This design was run with modified .lib files in place of the original ASAP7 PDK's. Gate delays, capacitances and power were changed (see the excerpt below), so these are not the results of the original ASAP7. The PDK's .lef, .gds and wire RC files are unchanged.

==> src/rtl/fifo_rd_stream.sv <==
// -----------------------------------------------------------------------------
// fifo_rd_stream
//
// Read-side consumer stage for a dual-clock FIFO, clocked in the read domain.
// It pops the FIFO whenever data is available and the local skid buffer has
// credit. The buffer absorbs the FIFO's one-cycle read latency. Buffered words
// go out on a valid/ready stream. A counter tracks the words accepted
// downstream.
//
// Parameters
//   WIDTH      data word width (matches the FIFO data type)
//   BUF_DEPTH  skid buffer entries, 2..8 (>= 3 sustains 1 word/cycle)
//   CNT_W      width of the delivered-word counter
//
// Ports
//   rdclk      in   read-domain clock, all logic on the rising edge
//   rd_rst     in   asynchronous active-low reset
//   enable     in   gates new pops; buffered/in-flight words still drain
//   empty      in   FIFO empty flag, synchronous to rdclk
//   fifo_data  in   FIFO read data, valid the cycle after pop
//   pop        out  FIFO read strobe, one word per high cycle
//   m_data     out  stream data (buffer head entry)
//   m_valid    out  stream valid
//   m_ready    in   stream ready from downstream
//   rd_count   out  words accepted downstream since reset (wraps)
// -----------------------------------------------------------------------------
module fifo_rd_stream #(
    parameter int WIDTH     = 8,
    parameter int BUF_DEPTH = 3,
    parameter int CNT_W     = 16
) (
    input  logic             rdclk,
    input  logic             rd_rst,
    input  logic             enable,
    input  logic             empty,
    input  logic [WIDTH-1:0] fifo_data,
    output logic             pop,
    output logic [WIDTH-1:0] m_data,
    output logic             m_valid,
    input  logic             m_ready,
    output logic [CNT_W-1:0] rd_count
);

    // -------------------------------------------------------------------------
    // Derived sizes
    // -------------------------------------------------------------------------
    localparam int PTR_W  = (BUF_DEPTH > 1) ? $clog2(BUF_DEPTH) : 1;
    localparam int OCC_W  = $clog2(BUF_DEPTH + 1);
    // One extra bit so occ + inflight cannot wrap when occ == BUF_DEPTH.
    localparam int USED_W = OCC_W + 1;

    localparam logic [PTR_W-1:0]  LAST_PTR   = PTR_W'(BUF_DEPTH - 1);
    localparam logic [OCC_W-1:0]  FULL_OCC   = OCC_W'(BUF_DEPTH);
    localparam logic [USED_W-1:0] DEPTH_USED = USED_W'(BUF_DEPTH);

    generate
        if (BUF_DEPTH < 2 || BUF_DEPTH > 8) begin : g_bad_depth
            $error("fifo_rd_stream: BUF_DEPTH must be in 2..8");
        end
    endgenerate

    // -------------------------------------------------------------------------
    // State
    // -------------------------------------------------------------------------
    logic [WIDTH-1:0]  r_buf [BUF_DEPTH];
    logic [PTR_W-1:0]  r_head;
    logic [PTR_W-1:0]  r_tail;
    logic [OCC_W-1:0]  r_occ;
    logic              r_inflight;
    logic [CNT_W-1:0]  r_rd_count;

    logic [USED_W-1:0] w_used;
    logic              w_credit;
    logic              w_pop;
    logic              w_valid;
    logic              w_deq;
    logic [OCC_W-1:0]  w_occ_next;

    // Circular pointer advance, wrapping modulo BUF_DEPTH (not a power of 2
    // in general, so the wrap is explicit).
    function automatic logic [PTR_W-1:0] ptr_inc(input logic [PTR_W-1:0] ptr);
        return (ptr == LAST_PTR) ? '0 : ptr + PTR_W'(1);
    endfunction

    // -------------------------------------------------------------------------
    // Pop / credit
    //
    // Credit counts both the words already buffered and the word that is
    // still in flight from last cycle's pop. Only registered state is used,
    // so m_ready has no combinational path to pop. A dequeue therefore frees
    // credit one cycle later.
    // -------------------------------------------------------------------------
    assign w_used   = USED_W'(r_occ) + USED_W'(r_inflight);
    assign w_credit = (w_used < DEPTH_USED);
    assign w_pop    = enable & ~empty & w_credit;

    // Gating with rd_rst keeps pop low for the whole reset interval, even
    // while enable and ~empty are already high.
    assign pop      = w_pop & rd_rst;

    // -------------------------------------------------------------------------
    // Stream side
    // -------------------------------------------------------------------------
    assign w_valid  = (r_occ != '0);
    assign w_deq    = w_valid & m_ready;

    assign m_valid  = w_valid;
    assign m_data   = r_buf[r_head];
    assign rd_count = r_rd_count;

    // Occupancy: a capture and a dequeue in the same cycle cancel out. A
    // captured word is never bypassed to the output, so it shows up as
    // m_valid one cycle after capture.
    // NOTE: every signal assigned in an always_comb gets a default first, so
    // no path leaves it unassigned and no latch is inferred.
    always_comb begin
        w_occ_next = r_occ;
        case ({r_inflight, w_deq})
            2'b10:   w_occ_next = r_occ + OCC_W'(1);
            2'b01:   w_occ_next = r_occ - OCC_W'(1);
            default: w_occ_next = r_occ;
        endcase
    end

    // -------------------------------------------------------------------------
    // Control registers
    // -------------------------------------------------------------------------
    // NOTE: sequential state uses non-blocking assignments only, so every
    // register samples the pre-edge values of every other register.
    always_ff @(posedge rdclk or negedge rd_rst) begin
        if (!rd_rst) begin
            r_head     <= '0;
            r_tail     <= '0;
            r_occ      <= '0;
            r_inflight <= 1'b0;
            r_rd_count <= '0;
        end else begin
            // The FIFO presents the popped word one cycle later.
            r_inflight <= w_pop;
            r_occ      <= w_occ_next;

            if (r_inflight) begin
                r_tail <= ptr_inc(r_tail);
            end

            if (w_deq) begin
                r_head     <= ptr_inc(r_head);
                r_rd_count <= r_rd_count + CNT_W'(1);
            end
        end
    end

    // -------------------------------------------------------------------------
    // Skid buffer storage
    // -------------------------------------------------------------------------
    // NOTE: this storage is reset on purpose. It is only a few flops, and
    // m_data reads the head entry directly, so clearing it is what makes
    // m_data read zero during and right after reset.
    always_ff @(posedge rdclk or negedge rd_rst) begin
        if (!rd_rst) begin
            for (int i = 0; i < BUF_DEPTH; i++) begin
                r_buf[i] <= '0;
            end
        end else if (r_inflight) begin
            r_buf[r_tail] <= fifo_data;
        end
    end

    // -------------------------------------------------------------------------
    // Safety properties
    // -------------------------------------------------------------------------
    // Credit invariant: buffered plus in-flight words never exceed the buffer.
    a_credit : assert property (
        @(posedge rdclk) disable iff (!rd_rst)
        w_used <= DEPTH_USED
    );

    // A capture into a full buffer without a matching dequeue is an overflow.
    a_no_overflow : assert property (
        @(posedge rdclk) disable iff (!rd_rst)
        !(r_inflight && !w_deq && (r_occ == FULL_OCC))
    );

    // The FIFO is never read while it reports empty.
    a_no_underflow : assert property (
        @(posedge rdclk) disable iff (!rd_rst)
        !(pop && empty)
    );

endmodule

==> config.mk <==
export PLATFORM = asap7
export DESIGN_NAME = fifo_rd_stream
export DESIGN_NICKNAME = d
export VERILOG_FILES = /design/src/rtl/fifo_rd_stream.sv
export SDC_FILE = /design/constraint.sdc
export NUM_CORES = 1
export LEC_CHECK = 0
export BUFFER_PORTS_ARGS = -buffer_cell BUFx2_ASAP7_75t_R
export CAP_MARGIN = 20
export CORE_UTILIZATION = 57
export CORNER = TC
export CTS_CLUSTER_SIZE = 8
export DETAILED_ROUTE_END_ITERATION = 8
export PLACE_DENSITY = 0.78
export SYNTH_ARGS = -nofsm -noshare
export SYNTH_HDL_FRONTEND = slang
export SYNTH_SLANG_ARGS = --single-unit
export TC_NLDM_LIB_FILES = /design/modified/asap7sc7p5t_AO_RVT_TT_nldm_211120.lib /design/modified/asap7sc7p5t_INVBUF_RVT_TT_nldm_220122.lib /design/modified/asap7sc7p5t_OA_RVT_TT_nldm_211120.lib /design/modified/asap7sc7p5t_SIMPLE_RVT_TT_nldm_211120.lib /design/modified/asap7sc7p5t_SEQ_RVT_TT_nldm_220123.lib
==> constraint.sdc <==
# times in ps, capacitances in fF
create_clock -name rdclk -period 280 [get_ports rdclk]
set_input_delay 56 -clock rdclk [delete_from_list [all_inputs] [get_ports rdclk]]
set_output_delay 56 -clock rdclk [all_outputs]
set_load 5 [all_outputs]
==> asap7_excerpts/config.mk <==
# Some lines of asap7/config.mk
# The design's config.mk overrides what is set with ?=.
export DONT_USE_CELLS          = *x1p*_ASAP7* *xp*_ASAP7*
export DONT_USE_CELLS          += SDF* ICG*
export IO_PLACER_H             ?= M4
export IO_PLACER_V             ?= M5
export MIN_ROUTING_LAYER       ?= M2
export MIN_CLK_ROUTING_LAYER   ?= M4
export MAX_ROUTING_LAYER       ?= M7
==> asap7_excerpts/tech.lef <==
# Some lines of asap7/lef/asap7_tech_1x_201209.lef
LAYER M2
  TYPE ROUTING ;
  DIRECTION HORIZONTAL ;
  WIDTH 0.018 ;
  PITCH 0.045 0.036 ;
END M2
LAYER M3
  TYPE ROUTING ;
  DIRECTION VERTICAL ;
  PITCH 0.036 ;
  WIDTH 0.018 ;
END M3
LAYER M4
  TYPE ROUTING ;
  DIRECTION HORIZONTAL ;
  PITCH 0.048 ;
  WIDTH 0.024 ;
END M4
LAYER M5
  TYPE ROUTING ;
  DIRECTION VERTICAL ;
  PITCH 0.048 ;
  WIDTH 0.024 ;
END M5
LAYER M6
  TYPE ROUTING ;
  DIRECTION HORIZONTAL ;
  PITCH 0.064 ;
  WIDTH 0.032 ;
END M6
LAYER M7
  TYPE ROUTING ;
  DIRECTION VERTICAL ;
  PITCH 0.064 ;
  WIDTH 0.032 ;
  TYPE ROUTING ;
  DIRECTION VERTICAL ;
END M7
# Some lines of asap7/lef/asap7sc7p5t_28_R_1x_220121a.lef
SITE asap7sc7p5t
  CLASS CORE ;
  SIZE 0.054 BY 0.270 ;
END asap7sc7p5t
==> asap7_excerpts/setRC.tcl <==
# Some lines of asap7/setRC.tcl
# Resistance in kohm and capacitance in fF, per um of wire. Final timing uses extracted values instead.
set_layer_rc -layer M2 -resistance 4.62311E-02 -capacitance 1.84542E-01
set_layer_rc -layer M3 -resistance 3.63251E-02 -capacitance 1.53955E-01
set_layer_rc -layer M4 -resistance 2.03083E-02 -capacitance 1.89434E-01
set_layer_rc -layer M5 -resistance 1.93005E-02 -capacitance 1.71593E-01
set_layer_rc -layer M6 -resistance 1.18619E-02 -capacitance 1.76146E-01
set_layer_rc -layer M7 -resistance 1.25311E-02 -capacitance 1.47030E-01
set_wire_rc -signal -resistance 3.23151E-02 -capacitance 1.73323E-01
set_wire_rc -clock -resistance 5.13971E-02 -capacitance 1.44549E-01
==> asap7_excerpts/modified/cells.lib <==
/* modified .lib (not the original values) */
/* Excerpt of the modified library that the flow read. Cells: for some kinds of gate, the type with
   the most instances after synthesis (run 1). It also covers part of the worst setup path after
   synthesis (run 1). Some of that path's arcs have their delay table, with only the index points
   near the path's slews and loads. The other tables are samples, cut to their first index points.
   All files have the units and conditions of the first. Everything else is left out. */
/* /design/modified/asap7sc7p5t_AO_RVT_TT_nldm_211120.lib (modified) */
library (asap7sc7p5t_AO_RVT_TT_nldm_211120) {
  delay_model : table_lookup;
  capacitive_load_unit (1,ff);
  leakage_power_unit : "1pW";
  time_unit : "1ps";
  voltage_unit : "1V";
  nom_voltage : 0.7;
  lu_table_template (delay_template_7x7_x1) {
    variable_1 : input_net_transition;
    variable_2 : total_output_net_capacitance;
  }
  power_lut_template (power_template_7x7_x1) {
    variable_1 : input_transition_time;
    variable_2 : total_output_net_capacitance;
  }
  cell (AO21x1_ASAP7_75t_R) {
    area : 0.08748;
    leakage_power () {
      value : 98.2797;
    }
    pin (Y) {
      direction : output;
      function : "(A1 * A2) + (B)";
      max_capacitance : 46.08;
      timing () {
        related_pin : "A2";
        timing_sense : positive_unate;
        timing_type : combinational;
        cell_fall (delay_template_7x7_x1) {
          index_1 ("5, 10, 20, 40");
          index_2 ("0.72, 1.44");
          values ( \
            "21.3562, 24.7649", \
            "22.9626, 26.3753", \
            "26.3726, 29.776", \
            "31.952, 35.5014" \
          );
        }
      }
      internal_power () {
        related_pin : "B";
        when : "(!A1 * !A2)";
        rise_power (power_template_7x7_x1) {
          index_1 ("5, 10, 20");
          index_2 ("0.72, 1.44");
          values ( \
            "0.100061, 0.104075", \
            "0.0959429, 0.0997296", \
            "0.0919076, 0.0950991" \
          );
        }
      }
    }
    pin (A1) {
      direction : input;
      capacitance : 0.472621;
    }
    pin (A2) {
      direction : input;
      capacitance : 0.484517;
    }
    pin (B) {
      direction : input;
      capacitance : 0.485126;
    }
  }
}
/* /design/modified/asap7sc7p5t_INVBUF_RVT_TT_nldm_220122.lib (modified) */
library (asap7sc7p5t_INVBUF_RVT_TT_nldm_211120) {
  lu_table_template (delay_template_7x7_x1) {
    variable_1 : input_net_transition;
    variable_2 : total_output_net_capacitance;
  }
  cell (BUFx2_ASAP7_75t_R) {
    area : 0.0729;
    pin (Y) {
      direction : output;
      function : "A";
      max_capacitance : 92.16;
      timing () {
        related_pin : "A";
        timing_sense : positive_unate;
        timing_type : combinational;
        cell_rise (delay_template_7x7_x1) {
          index_1 ("10, 20");
          index_2 ("2.88, 5.76, 11.52, 23.04");
          values ( \
            "16.223, 20.7181, 29.1185, 45.7843", \
            "18.6259, 23.0206, 31.4191, 48.1193" \
          );
        }
      }
    }
    pin (A) {
      direction : input;
      capacitance : 0.512908;
    }
  }
  cell (BUFx3_ASAP7_75t_R) {
    area : 0.08748;
    leakage_power () {
      value : 133.013;
    }
    pin (Y) {
      direction : output;
      function : "A";
      max_capacitance : 92.16;
    }
    pin (A) {
      direction : input;
      capacitance : 0.604406;
    }
  }
  cell (INVx1_ASAP7_75t_R) {
    area : 0.04374;
    leakage_power () {
      value : 30.1837;
    }
    pin (Y) {
      direction : output;
      function : "!A";
      max_capacitance : 46.08;
      timing () {
        related_pin : "A";
        timing_sense : negative_unate;
        timing_type : combinational;
        cell_fall (delay_template_7x7_x1) {
          index_1 ("20, 40, 80");
          index_2 ("2.88, 5.76, 11.52");
          values ( \
            "19.6898, 29.6358, 49.6469", \
            "26.304, 37.5024, 57.4109", \
            "35.5204, 50.4425, 72.7987" \
          );
        }
      }
    }
    pin (A) {
      direction : input;
      capacitance : 0.495942;
    }
  }
}
/* /design/modified/asap7sc7p5t_OA_RVT_TT_nldm_211120.lib (modified) */
library (asap7sc7p5t_OA_RVT_TT_nldm_211120) {
  lu_table_template (delay_template_7x7_x1) {
    variable_1 : input_net_transition;
    variable_2 : total_output_net_capacitance;
  }
  cell (OAI21x1_ASAP7_75t_R) {
    area : 0.11664;
    leakage_power () {
      value : 53.2323;
    }
    pin (Y) {
      direction : output;
      function : "(!A1 * !A2) + (!B)";
      max_capacitance : 46.08;
      timing () {
        related_pin : "A2";
        timing_sense : negative_unate;
        timing_type : combinational;
        cell_rise (delay_template_7x7_x1) {
          index_1 ("5, 10, 20");
          index_2 ("1.44, 2.88, 5.76");
          values ( \
            "12.9049, 18.4207, 29.3527", \
            "14.2442, 19.7795, 30.7401", \
            "16.8645, 22.399, 33.3692" \
          );
        }
      }
    }
    pin (A1) {
      direction : input;
      capacitance : 1.22364;
    }
    pin (A2) {
      direction : input;
      capacitance : 1.04775;
    }
    pin (B) {
      direction : input;
      capacitance : 1.37576;
    }
  }
}
/* /design/modified/asap7sc7p5t_SIMPLE_RVT_TT_nldm_211120.lib (modified) */
library (asap7sc7p5t_SIMPLE_RVT_TT_nldm_211120) {
  lu_table_template (delay_template_7x7_x1) {
    variable_1 : input_net_transition;
    variable_2 : total_output_net_capacitance;
  }
  power_lut_template (power_template_7x7_x1) {
    variable_1 : input_transition_time;
    variable_2 : total_output_net_capacitance;
  }
  cell (AND2x2_ASAP7_75t_R) {
    area : 0.08748;
    leakage_power () {
      value : 82.3823;
    }
    pin (Y) {
      direction : output;
      function : "(A * B)";
      max_capacitance : 92.16;
      timing () {
        related_pin : "A";
        timing_sense : positive_unate;
        timing_type : combinational;
        cell_rise (delay_template_7x7_x1) {
          index_1 ("5, 10");
          index_2 ("1.44, 2.88");
          values ( \
            "14.52, 17.1975", \
            "15.4251, 18.0945" \
          );
        }
      }
    }
    pin (A) {
      direction : input;
      capacitance : 0.555825;
    }
    pin (B) {
      direction : input;
      capacitance : 0.60527;
    }
  }
  cell (NAND2x1_ASAP7_75t_R) {
    area : 0.08748;
    leakage_power () {
      value : 41.056;
    }
    pin (Y) {
      direction : output;
      function : "(!A) + (!B)";
      max_capacitance : 46.08;
      timing () {
        related_pin : "A";
        timing_sense : negative_unate;
        timing_type : combinational;
        cell_rise (delay_template_7x7_x1) {
          index_1 ("5, 10, 20");
          index_2 ("0.72, 1.44, 2.88");
          values ( \
            "7.26397, 9.33891, 13.386", \
            "8.46475, 10.6078, 14.6413", \
            "11.0255, 13.1281, 17.2117" \
          );
        }
      }
    }
    pin (A) {
      direction : input;
      capacitance : 0.881263;
    }
    pin (B) {
      direction : input;
      capacitance : 0.881395;
    }
  }
  cell (NOR2x1_ASAP7_75t_R) {
    area : 0.08748;
    leakage_power () {
      value : 40.2108;
    }
    pin (Y) {
      direction : output;
      function : "(!A * !B)";
      max_capacitance : 46.08;
      timing () {
        related_pin : "A";
        timing_sense : negative_unate;
        timing_type : combinational;
        cell_rise (delay_template_7x7_x1) {
          index_1 ("5, 10, 20");
          index_2 ("0.72, 1.44");
          values ( \
            "10.4457, 13.6034", \
            "12.138, 15.3206", \
            "14.8248, 18.3663" \
          );
        }
      }
      internal_power () {
        related_pin : "B";
        rise_power (power_template_7x7_x1) {
          index_1 ("5, 10");
          index_2 ("0.72, 1.44");
          values ( \
            "0.207554, 0.211621", \
            "0.200973, 0.207232" \
          );
        }
      }
    }
    pin (A) {
      direction : input;
      capacitance : 0.86117;
    }
    pin (B) {
      direction : input;
      capacitance : 0.874775;
    }
  }
  cell (OR3x1_ASAP7_75t_R) {
    area : 0.08748;
    leakage_power () {
      value : 49.3933;
    }
    pin (Y) {
      direction : output;
      function : "(A) + (B) + (C)";
      max_capacitance : 46.08;
      timing () {
        related_pin : "A";
        timing_sense : positive_unate;
        timing_type : combinational;
        cell_rise (delay_template_7x7_x1) {
          index_1 ("5, 10, 20");
          index_2 ("0.72, 1.44");
          values ( \
            "10.2446, 12.601", \
            "11.5349, 13.8869", \
            "13.7487, 16.1063" \
          );
        }
      }
    }
    pin (A) {
      direction : input;
      capacitance : 0.461377;
    }
    pin (B) {
      direction : input;
      capacitance : 0.431388;
    }
    pin (C) {
      direction : input;
      capacitance : 0.431611;
    }
  }
  cell (TIEHIx1_ASAP7_75t_R) {
    area : 0.04374;
    leakage_power () {
      value : 0.412112;
    }
    pin (H) {
      direction : output;
      function : "1";
    }
  }
  cell (XNOR2x2_ASAP7_75t_R) {
    area : 0.16038;
    leakage_power () {
      value : 137.191;
    }
    pin (Y) {
      direction : output;
      function : "(A * B) + (!A * !B)";
      max_capacitance : 92.16;
      timing () {
        related_pin : "A";
        timing_sense : positive_unate;
        timing_type : combinational;
        when : "B";
        cell_rise (delay_template_7x7_x1) {
          index_1 ("5, 10, 20");
          index_2 ("1.44, 2.88, 5.76");
          values ( \
            "17.4284, 20.3697, 25.4208", \
            "18.3473, 21.2882, 26.3404", \
            "20.1366, 23.0677, 28.1011" \
          );
        }
      }
    }
    pin (A) {
      direction : input;
      capacitance : 0.729491;
    }
    pin (B) {
      direction : input;
      capacitance : 0.705261;
    }
  }
}
/* /design/modified/asap7sc7p5t_SEQ_RVT_TT_nldm_220123.lib (modified) */
library (asap7sc7p5t_SEQ_RVT_TT_nldm_220123) {
  lu_table_template (delay_template_7x7) {
    variable_1 : input_net_transition;
    variable_2 : total_output_net_capacitance;
  }
  power_lut_template (passive_power_template_7x1) {
    variable_1 : input_transition_time;
  }
  cell (DFFASRHQNx1_ASAP7_75t_R) {
    area : 0.37908;
    leakage_power () {
      value : 219.302;
    }
    pin (QN) {
      direction : output;
      function : "IQN";
      max_capacitance : 46.08;
      timing () {
        related_pin : "CLK";
        timing_sense : non_unate;
        timing_type : rising_edge;
        cell_rise (delay_template_7x7) {
          index_1 ("5, 10");
          index_2 ("0.72, 1.44");
          values ( \
            "43.5931, 48.0017", \
            "45.0591, 49.4663" \
          );
        }
      }
    }
    pin (CLK) {
      direction : input;
      capacitance : 0.509189;
      internal_power () {
        when : "(!D * !RESETN * !SETN * !QN)";
        rise_power (passive_power_template_7x1) {
          index_1 ("5, 10, 20");
          values ( \
            "0.395181, 0.39088, 0.383657" \
          );
        }
      }
    }
    pin (D) {
      direction : input;
      capacitance : 0.617847;
    }
    pin (RESETN) {
      direction : input;
      capacitance : 0.813769;
    }
    pin (SETN) {
      direction : input;
      capacitance : 1.1874;
    }
    ff (IQN,IQNN) {
      clear : "!SETN";
      clocked_on : "CLK";
      next_state : "!D";
      preset : "!RESETN";
    }
  }
}
# results with the modified .lib
### Use of the excerpt's cells after synthesis (run 1)

Cells by type:

| library cell | count | area (µm²) |
|---|---|---|
| DFFASRHQNx1 | 47 | 17.817 |
| AO21x1 | 38 | 3.324 |
| NOR2x1 | 24 | 2.100 |
| INVx1 | 23 | 1.006 |
| OR3x1 | 14 | 1.225 |
| OAI21x1 | 12 | 1.400 |
| AND2x2 | 11 | 0.962 |
| XNOR2x2 | 8 | 1.283 |
| BUFx3 | 7 | 0.612 |
| BUFx2 | 4 | 0.292 |
| NAND2x1 | 3 | 0.262 |
| TIEHIx1 | 1 | 0.044 |
| other types (12) | 29 | 3.587 |
| all cells | 221 | 33.913 |

### Slew, load and delay along the worst setup path after synthesis (run 1)

Ideal clock, no wire load.

| launch | value |
|---|---|
| kind | reg-to-output |
| launch clock arrival | 0.0 ps |

Arcs:

| library cell | timing arc | edges | input slew (ps) | output load (fF) | arc delay (ps) |
|---|---|---|---|---|---|
| DFFASRHQNx1 | CLK to QN | rise to rise | 0.0 | 0.51 | 40.9 |
| BUFx2 | A to Y | rise to rise | 14.5 | 5.97 | 22.1 |
| INVx1 | A to Y | rise to fall | 21.8 | 4.52 | 26.0 |
| BUFx2 | A to Y | fall to fall | 36.0 | 4.40 | 25.5 |
| AO21x1 | A2 to Y | fall to fall | 14.5 | 1.05 | 26.0 |
| OAI21x1 | A2 to Y | fall to rise | 13.7 | 5.00 | 28.8 |

| end of the path | value |
|---|---|
| arrival | 169.3 ps |
| data required time | 224.0 ps |
| path slack | 54.7 ps |

# results with the modified .lib
==> parameters.txt, run 1 <==
Parameter                              Value

Routing
  Drc violations ... 0
  Antenna-violating nets left ... 0
  Mean number of vias per cell ... 6.18
  Starting DRT DRC Count ... 55
  Detailed-router iteration count before antenna repair ... 4
  Routed length per placed instance ... 1.53 µm
  Final Routed Wirelength ... 552 µm
  Via count ... 2225

Placed design
  PortBufs ... 38
  Placer Congestion ... between 0.5 and 0.6
  Dpl ws ... between 50 and 60 ps
  Half-perimeter wire length after placement ... 402 µm
  Placed Area ... 39.7 µm²
  Number of cells in the design after placement ... 354

Outcome
  Result of the run ... finished clean

Synthesis
  Area share of the leading cell type in the synthesized netlist ... 0.525
  Number of instances in the synthesized netlist ... 221
  Post-synthesis instance area ... 33.9 µm²
  Post-synth cell types ... 24
  Top post-synthesis cells by area ... DFFASRHQNx1 53%, AO21x1 9.8%, NOR2x1 6.2%
  Leading post-synthesis cells by instance count ... 47 x DFFASRHQNx1, 38 x AO21x1, 24 x NOR2x1
  Number of register bits inferred by synthesis ... 47
  Commonest register cell after synthesis ... DFFASRHQNx1
  Largest area contributor in the netlist ... DFFASRHQNx1
  Mean post-synth cell area ... around 0.15 µm²
  Part of the Yosys area used for sequential elements ... 0.525
  Warnings from Yosys ... 1
  Fraction of registers with async set/reset ... 1.00
  Cell with the most instances after synthesis ... DFFASRHQNx1

Global route
  Vias in the first global route ... roughly 2100
  Global-route wire length before repair ... 930 µm
  Grt ovf ... 0
  Global Route Usage Sum ... 0.0751
  Maximum number of pins on one net before global-route repair ... 48

Setup path
  Critical path's largest stage delay ... 54 ps
  Critical Path Sink Type ... output pin
  Crit-path slowest cell ... DFFASRHQNx1
  Required time worst endpoint ... 224 ps
  Critical-path cell list ... INVx1 > BUFx3 > AO21x1 > OAI21x1 > BUFx2
  Category of the most critical setup path ... register to output pin
  Launching element type of the critical path ... register
  Arrival time reported for the critical path endpoint ... 210 ps
  Maximum net fanout on the critical path ... 10

Timing
  Transition time of the tightest slew-check pin ... 118 ps
  Slew Viols, Final ... 0
  Worst setup margin ... 14.4 ps
  Max-slew headroom at the worst pin ... 0.630
  RSZ-0062 raised after global routing ... no
  Maximum operating frequency ... 3770 MHz
  Worst hold margin ... 21.8 ps
  Min Tclk post-route ... 266 ps
  Ratio of final minimum period to clock period ... 0.948
  Count of endpoints failing setup in the final report ... 0
  Hold violation total from the final report ... 0
  Post-route setup TNS ... 0 ps
  Largest clock skew in the final design ... 4.35 ps

Min path
  Hold WC Path Type ... primary input to register

Die
  Starting utilization of the core area ... 0.585
  Die Area ... 94.3 µm²
  Horizontal die dimension ... about 9.7 µm
  Number of I/O pins ... 39
  Die height ... 9.71 µm
  Core region area ... 58.0 µm²
  Cell Rows ... 28

Layout
  Post-route cell area ... 40.2 µm²
  Proportion of layout cells with a drive suffix above 1 ... 0.247
  Synth-to-layout area growth ... 18.4%
  Non-filler instance count after layout ... 360
  Utilization after layout ... 0.693
  Number of nets at the end of the flow ... 318
  Number of inserted diodes ... 0

CTS
  H-tree levels ... 2
  Clock slew at the register clock pins of the worst setup and hold paths ... 30 ps
  Clock Path Buffers ... 2
  # resized after CTS ... 0
  Worst skew pair latency ... 39 ps
  Total setup buffers inserted after CTS ... 0
  Hold bufs inserted after CTS ... 0
  Total number of clock tree sinks ... 47
  Clock tree from TritonCTS ... done
  CTS root buffer ... BUFx2
  Number of clock buffers inserted by TritonCTS ... 5

Power
  Power density of the placed cells ... 28000 nW/µm²
  Leakage power summed over all cells ... about 15 nW
  Final total power ... around 1.1 mW
  Maximum VDD drop ... 0.00503 V

Job
  Max cap viols ... 0
[worst max-delay path, delay by kind of cell (launching register included)]
kind            cells  cell delay [ps]
buf+inv             3               78
flops               1               54
compound gates      2               36
[state kept, by name, summed over array words and instances, names as in the netlist]
register    count
r_head          2
rd_count       16
r_occ           2
r_buf          24
r_tail          2
r_inflight      1
[layout by cell type, fill, tap and decap left out]
master / instances
XNOR2x2: 8
OR2x4: 1
NOR2x1: 24
AND2x2: 11
AND4x1: 2
BUFx3: 5
OAI21x1: 12
XOR2x2: 1
OR5x2: 1
OR3x1: 14
NAND2x1: 3
OR5x1: 1
TIEHIx1: 47
OR4x1: 7
OA21x2: 1
AO21x1: 38
AND3x1: 5
BUFx2: 44
OR2x2: 2
XNOR2x1: 6
INVx1: 23
AO211x2: 1
DFFASRHQNx1: 47
[metal layers]
metal  wire length [µm]  global-route usage
M7                    0                   0
M6                    0                   0
M5                   25              0.0325
M4                   50              0.0194
M3                  268               0.149
M2                  207               0.167
[area by class of cell]
| class | instances | area, µm² |
|---|---|---|
| clock buffers | 6 | 0.437 |
| inverters | 23 | 1.01 |
| flip-flops and latches | 47 | 17.8 |
| fillers | 337 | 17.8 |
| multi-input cells | 138 | 14.0 |
| tie cells | 47 | 2.06 |
| well taps | 56 | 1.63 |
| repair buffers | 43 | 3.21 |
[where the power goes]
part	switching [mW]	total, mW	internal [mW]
logic	0.258	0.522	0.264
clock network	0.0611	0.0882	0.0271
registers	0.0643	0.513	0.449
[cells by family after synthesis]
logic type	synth area share
xor+xnor	0.0735
flops	0.525
other cells	0.00129
compound gates	0.149
buf+inv	0.0606
simple gates	0.190
[path summary, 6_finish.rpt]
kind | start | end | slack [ps] | depth (start not counted)
worst max-delay path | r_head[0]$_DFFE_PN0P_ | m_data[5] | 14 | 5
min in group asynchronous | rd_rst | r_buf[5]$_DFFE_PN0P_ | 38 | 2
max in group asynchronous | rd_rst | rd_count[12]$_DFFE_PN0P_ | 207 | 2
worst min-delay path | enable | r_inflight$_DFF_PN0_ | 22 | 2
worst max register to register | r_inflight$_DFF_PN0_ | r_buf[3]$_DFFE_PN0P_ | 55 | 4
worst min register to register | rd_count[15]$_DFFE_PN0P_ | rd_count[15]$_DFFE_PN0P_ | 54 | 2
Power figures use the tool's default switching activity.
==> run 2: changes to the inputs <==
- CELL_PAD_IN_SITES_DETAIL_PLACEMENT: default -> 0
- CELL_PAD_IN_SITES_GLOBAL_PLACEMENT: default -> 2
- CORE_UTILIZATION: 57 -> 39
- SETUP_SLACK_MARGIN: default -> 2.0
# results with the modified .lib
==> run 2 against run 1 <==
Non-clock buffer count did not move. Combinational power barely moved. Register-to-register slack improved by 3 ps. Global-route usage fell by 1.2 points. Die area rose by 36%. Wire length rose by 6.5%. Clock-buffer cell count rose by 1. Clock power rose by 11%. Highest routed layer unchanged. Via count fell by 3.5%. Utilization fell by 22 points. Largest power group unchanged.
==> parameters.txt, run 2 (synthesis gave the netlist of run 1 again) <==
Parameter                              Value

Setup path
  Worst reg2reg path endpoint ... r_buf[13]$_DFFE_PN0P_
  Required time worst endpoint ... 224 ps
  Source of the critical timing path ... r_head[0]$_DFFE_PN0P_
  Category of the most critical setup path ... register to output pin
  Endpoint of the most critical setup path ... m_data[2]
  Slack of the worst reg-to-reg path ... 58 ps
  Arrival time reported for the critical path endpoint ... roughly 200 ps
  Critical Path Sink Type ... output pin
  Launching element type of the critical path ... register
  Launching point of the worst reg2reg path ... r_inflight$_DFF_PN0_
  Maximum net fanout on the critical path ... 14
  Length in cells of the worst reg-to-reg path ... 4

CTS
  CTS root buffer ... BUFx2
  Number of clock buffers inserted by TritonCTS ... 5
  Clock tree from TritonCTS ... done
  Total number of clock tree sinks ... 47
  # resized after CTS ... 0
  H-tree levels ... 2
  Hold bufs inserted after CTS ... 0
  Total setup buffers inserted after CTS ... 0
  Clock slew at the register clock pins of the worst setup and hold paths ... between 30 and 40 ps
  Clock Path Buffers ... 2
  Worst skew pair latency ... 41 ps

Routing
  M3 routed wirelength ... about 280 µm
  Detailed-router iteration count before antenna repair ... 3
  Via count ... 2147
  Routed length on M2 ... 254 µm
  Antenna-violating nets left ... 0
  Routed length per placed instance ... approximately 1.6 µm
  Final Routed Wirelength ... 588 µm
  Starting DRT DRC Count ... 56
  Wire length on M4 ... ~30 µm
  Mean number of vias per cell ... ~5.7
  Drc violations ... 0

Power
  Power density of the placed cells ... 27800 nW/µm²
  Leakage power summed over all cells ... between 15 and 20 nW
  Maximum VDD drop ... 0.00449 V

Global route
  Vias in the first global route ... 2127
  Grt ovf ... 0
  M4 Track Usage GR ... 0.0173
  Global Route Usage Sum ... 0.0626
  M3 Use GR ... 0.119
  Maximum number of pins on one net before global-route repair ... 48
  Global-route wire length before repair ... between 1000 and 1500 µm
  GRT M2 Usage ... 0.148
  Busiest metal layer after global routing ... M2

Timing
  Slew Viols, Final ... 0
  Maximum operating frequency ... ~3800 MHz
  Ratio of final minimum period to clock period ... 0.936
  Count of endpoints failing setup in the final report ... 0
  Min Tclk post-route ... 262 ps
  Largest clock skew in the final design ... 4.62 ps
  RSZ-0062 raised after global routing ... no
  Post-route setup TNS ... 0 ps
  Transition time of the tightest slew-check pin ... 113 ps
  Worst setup margin ... about 18 ps
  Hold violation total from the final report ... 0
  Max-slew headroom at the worst pin ... 0.646
  Worst hold margin ... 20.7 ps

Die
  Starting utilization of the core area ... 0.398
  Number of I/O pins ... 39
  Core region area ... between 80 and 90 µm²
  Die Area ... 128 µm²
  Horizontal die dimension ... 11.3 µm
  Die height ... 11.3 µm
  Cell Rows ... 34

Layout
  Proportion of layout cells with a drive suffix above 1 ... 0.252
  Register with the highest flop count ... r_buf
  Number of inserted diodes ... 0
  Number of nets at the end of the flow ... about 320
  Leading cell types in the layout, fill and taps excluded ... 47 x DFFASRHQNx1, 47 x TIEHIx1, 45 x BUFx2, 38 x AO21x1, 24 x NOR2x1
  Filler cells ... 460
  Non-filler instance count after layout ... 374
  Synth-to-layout area growth ... 19.9%
  Post-route cell area ... between 40 and 50 µm²
  Flip-flop count of the largest register, all copies and words added ... 24

Placed design
  Number of cells in the design after placement ... 366
  Half-perimeter wire length after placement ... 418 µm
  PortBufs ... 38
  Dpl ws ... 60.8 ps
  Placed Area ... between 40 and 50 µm²
  Placer Congestion ... a little over 0.5

Job
  Max cap viols ... 0

Min path
  Hold WC Path Type ... primary input to register

Outcome
  Result of the run ... finished clean
[run 2: changes by cell type in the layout (fill, tap and decap cells not counted), sizes merged]
cell / before / now
BUF: 49 / 50
INV: 23 / 24
[run 2: power breakdown]
part | internal, mW | total (mW) | switching (mW) | leakage, nW
Combinational | 0.264 | 0.522 | 0.258 | 8.90
Sequential | 0.448 | 0.512 | 0.0631 | 6.13
Clock | 0.0332 | 0.0981 | 0.0648 | 0.356
Total | 0.746 | 1.13 | 0.386 | 15.4
[run 2: cell type report]
| class | count | area, µm² | area share |
|---|---|---|---|
| Multi-Input combinational cell | 138 | 14.0 | 0.344 |
| Tie cell | 47 | 2.06 | 0.0506 |
| Clock buffer | 7 | 0.510 | 0.0126 |
| Timing Repair Buffer | 43 | 3.21 | 0.0789 |
| Tap cell | 68 | 1.98 | 0.0488 |
| Sequential cell | 47 | 17.8 | 0.438 |
| Clock inverter | 1 | 0.0729 | 0.00179 |
| Inverter | 23 | 1.01 | 0.0247 |
[run 2: how the worst min path moves through the flow]
| stage | slack [ps] | cells past startpoint | startpoint | endpoint |
|---|---|---|---|---|
| 2_1_floorplan | 38 | 0 | rd_rst | r_buf[0]$_DFFE_PN0P_ |
| 3_3_place_gp | 55 | 2 | rd_count[15]$_DFFE_PN0P_ | rd_count[15]$_DFFE_PN0P_ |
| 3_5_place_dp | 56 | 2 | rd_count[15]$_DFFE_PN0P_ | rd_count[15]$_DFFE_PN0P_ |
| 4_1_cts | 19 | 2 | enable | r_inflight$_DFF_PN0_ |
| 5_1_grt | 18 | 2 | enable | r_inflight$_DFF_PN0_ |
| 6_report | 21 | 2 | enable | r_inflight$_DFF_PN0_ |
[run 2: layer usage]
metal | vias to the layer above | part of all wire
M5 | 0 | 0.046
M6 | 0 | 0
M1 | 831 | -
M3 | 87 | 0.47
M4 | 28 | 0.051
M7 | - | 0
M2 | 1201 | 0.43
[run 2: per-stage QoR]
stage,util,power [mW]
2_1_floorplan,-,0.942
3_3_place_gp,0.470,1.05
3_5_place_dp,0.470,1.05
4_1_cts,0.477,1.14
5_1_grt,0.477,1.17
6_report,0.477,1.13
[run 2: critical path, cell delays in order, from the launching register on]
cell         delay [ps]
DFFASRHQNx1          55
INVx1                25
BUFx3                26
AO21x1               29
OAI21x1              11
BUFx2                20
==> run 3: changes to the inputs <==
- PLACE_DENSITY: 0.78 -> 0.84
# results with the modified .lib
==> run 3 against run 2 <==
Clock skew is 0.51 ps lower. Register-to-register slack worse by 3 ps. Cell count is 0.53% lower. Setup slack better by 2.0 ps. Maximum frequency is 0.78% higher. First-iteration DRC count is 27% higher. Sequential cell count stayed put. Via count is 2.0% higher. Total power is 0.67% lower. Sequential power hardly changed.
==> parameters.txt, run 3 (synthesis gave the netlist of run 1 again) <==
Parameter                              Value

Outcome
  Result of the run ... finished clean

Job
  Max cap viols ... 0

CTS
  Clock Path Buffers ... 2
  CTS root buffer ... BUFx2
  Number of clock buffers inserted by TritonCTS ... 5
  Clock slew at the register clock pins of the worst setup and hold paths ... between 30 and 40 ps
  Total number of clock tree sinks ... 47
  Hold bufs inserted after CTS ... 0
  Clock tree from TritonCTS ... done
  H-tree levels ... 2
  Worst skew pair latency ... ~40 ps
  Total setup buffers inserted after CTS ... 0
  # resized after CTS ... 0

Layout
  Proportion of layout cells with a drive suffix above 1 ... 0.247
  Flip-flop count of the largest register, all copies and words added ... 24
  Utilization after layout ... 0.475
  Synth-to-layout area growth ... 19.4%
  Number of nets at the end of the flow ... between 300 and 400
  Leading cell types in the layout, fill and taps excluded ... 47 x DFFASRHQNx1, 47 x TIEHIx1, 44 x BUFx2, 38 x AO21x1, 24 x NOR2x1
  Number of inserted diodes ... 0
  Register with the highest flop count ... r_buf
  Filler cells ... just under 500

Timing
  Hold violation total from the final report ... 0
  Count of endpoints failing setup in the final report ... 0
  Max-slew headroom at the worst pin ... 0.638
  Slew Viols, Final ... 0
  Post-route setup TNS ... 0 ps
  Largest clock skew in the final design ... 4.11 ps
  Maximum operating frequency ... 3850 MHz
  Ratio of final minimum period to clock period ... 0.929
  Min Tclk post-route ... 260 ps
  RSZ-0062 raised after global routing ... no
  Transition time of the tightest slew-check pin ... 116 ps

Die
  Die Area ... 128 µm²
  Die height ... 11.3 µm
  Cell Rows ... 34
  Starting utilization of the core area ... 0.398
  Number of I/O pins ... 39
  Horizontal die dimension ... 11.3 µm
  Core region area ... between 80 and 90 µm²

Routing
  Drc violations ... 0
  Starting DRT DRC Count ... between 70 and 80
  Mean number of vias per cell ... 5.88
  Final Routed Wirelength ... approximately 610 µm
  Detailed-router iteration count before antenna repair ... 3
  Antenna-violating nets left ... 0
  Via count ... 2189
  Routed length per placed instance ... around 1.6 µm

Setup path
  Required time worst endpoint ... approximately 220 ps
  Launching element type of the critical path ... register
  Category of the most critical setup path ... register to output pin
  Critical Path Sink Type ... output pin
  Maximum net fanout on the critical path ... 12
  Arrival time reported for the critical path endpoint ... 204 ps

Power
  Maximum VDD drop ... 0.00487 V
  Leakage power summed over all cells ... between 15 and 20 nW
  Power density of the placed cells ... 27800 nW/µm²

Global route
  Vias in the first global route ... 2116
  Global Route Usage Sum ... 0.0613
  Maximum number of pins on one net before global-route repair ... 48
  Grt ovf ... 0
  Global-route wire length before repair ... 986 µm

Placed design
  Half-perimeter wire length after placement ... 441 µm
  Placer Congestion ... approximately 0.5
  PortBufs ... 38

Min path
  Hold WC Path Type ... primary input to register
run 3: cell count changes in the layout (fill, tap and decap cells not counted):
cell | before | now
BUFx2 | 45 | 44
INVx3 | 1 | 0
run 3: layer usage:
| layer | GRT usage | wire, µm |
|---|---|---|
| M4 | 0.0173 | 32 |
| M5 | 0.0230 | 29 |
| M6 | 0 | 0 |
| M2 | 0.132 | 235 |
| M3 | 0.128 | 308 |
| M7 | 0 | 0 |
run 3: metrics by stage:
stage	hold slack, ps	power (mW)	setup slack [ps]	std cells	instance area [µm²]
finish	21.8	1.12	19.9	372	40.5
floorplan	38.0	0.942	54.7	267	35.9
CTS	21.1	1.13	18.5	372	40.5
global route	19.5	1.16	7.91	372	40.5
detailed placement	55.3	1.05	60.6	366	40.1
global placement	55.1	1.05	61.4	366	40.1
run 3: power breakdown:
part	total [mW]	internal (mW)	switching, mW
Combinational	0.522	0.264	0.258
Clock	0.0880	0.0271	0.0608
Sequential	0.514	0.449	0.0651
run 3: final timing paths:
path | start | end | slack, ps | depth (start not counted)
worst max register to register | r_inflight$_DFF_PN0_ | r_buf[20]$_DFFE_PN0P_ | 55 | 4
worst max-delay path | r_head[0]$_DFFE_PN0P_ | m_data[7] | 20 | 5
worst min-delay path | enable | r_inflight$_DFF_PN0_ | 22 | 2
max in group asynchronous | rd_rst | rd_count[1]$_DFFE_PN0P_ | 205 | 2
worst min register to register | rd_count[15]$_DFFE_PN0P_ | rd_count[15]$_DFFE_PN0P_ | 54 | 2
min in group asynchronous | rd_rst | r_buf[0]$_DFFE_PN0P_ | 42 | 2
run 3: critical path, stage by stage (launching register included):
cell and delay (ps):
DFFASRHQNx1 54, INVx1 27, BUFx3 25, AO21x1 26, OAI21x1 10, BUFx2 21
run 3: area by class of cell:
type	count	area, µm²	area share
flip-flops and latches	47	17.8	0.440
inverters	23	1.01	0.0248
multi-input cells	138	14.0	0.346
clock buffers	6	0.437	0.0108
tie cells	47	2.06	0.0508
repair buffers	43	3.21	0.0792
well taps	68	1.98	0.0490
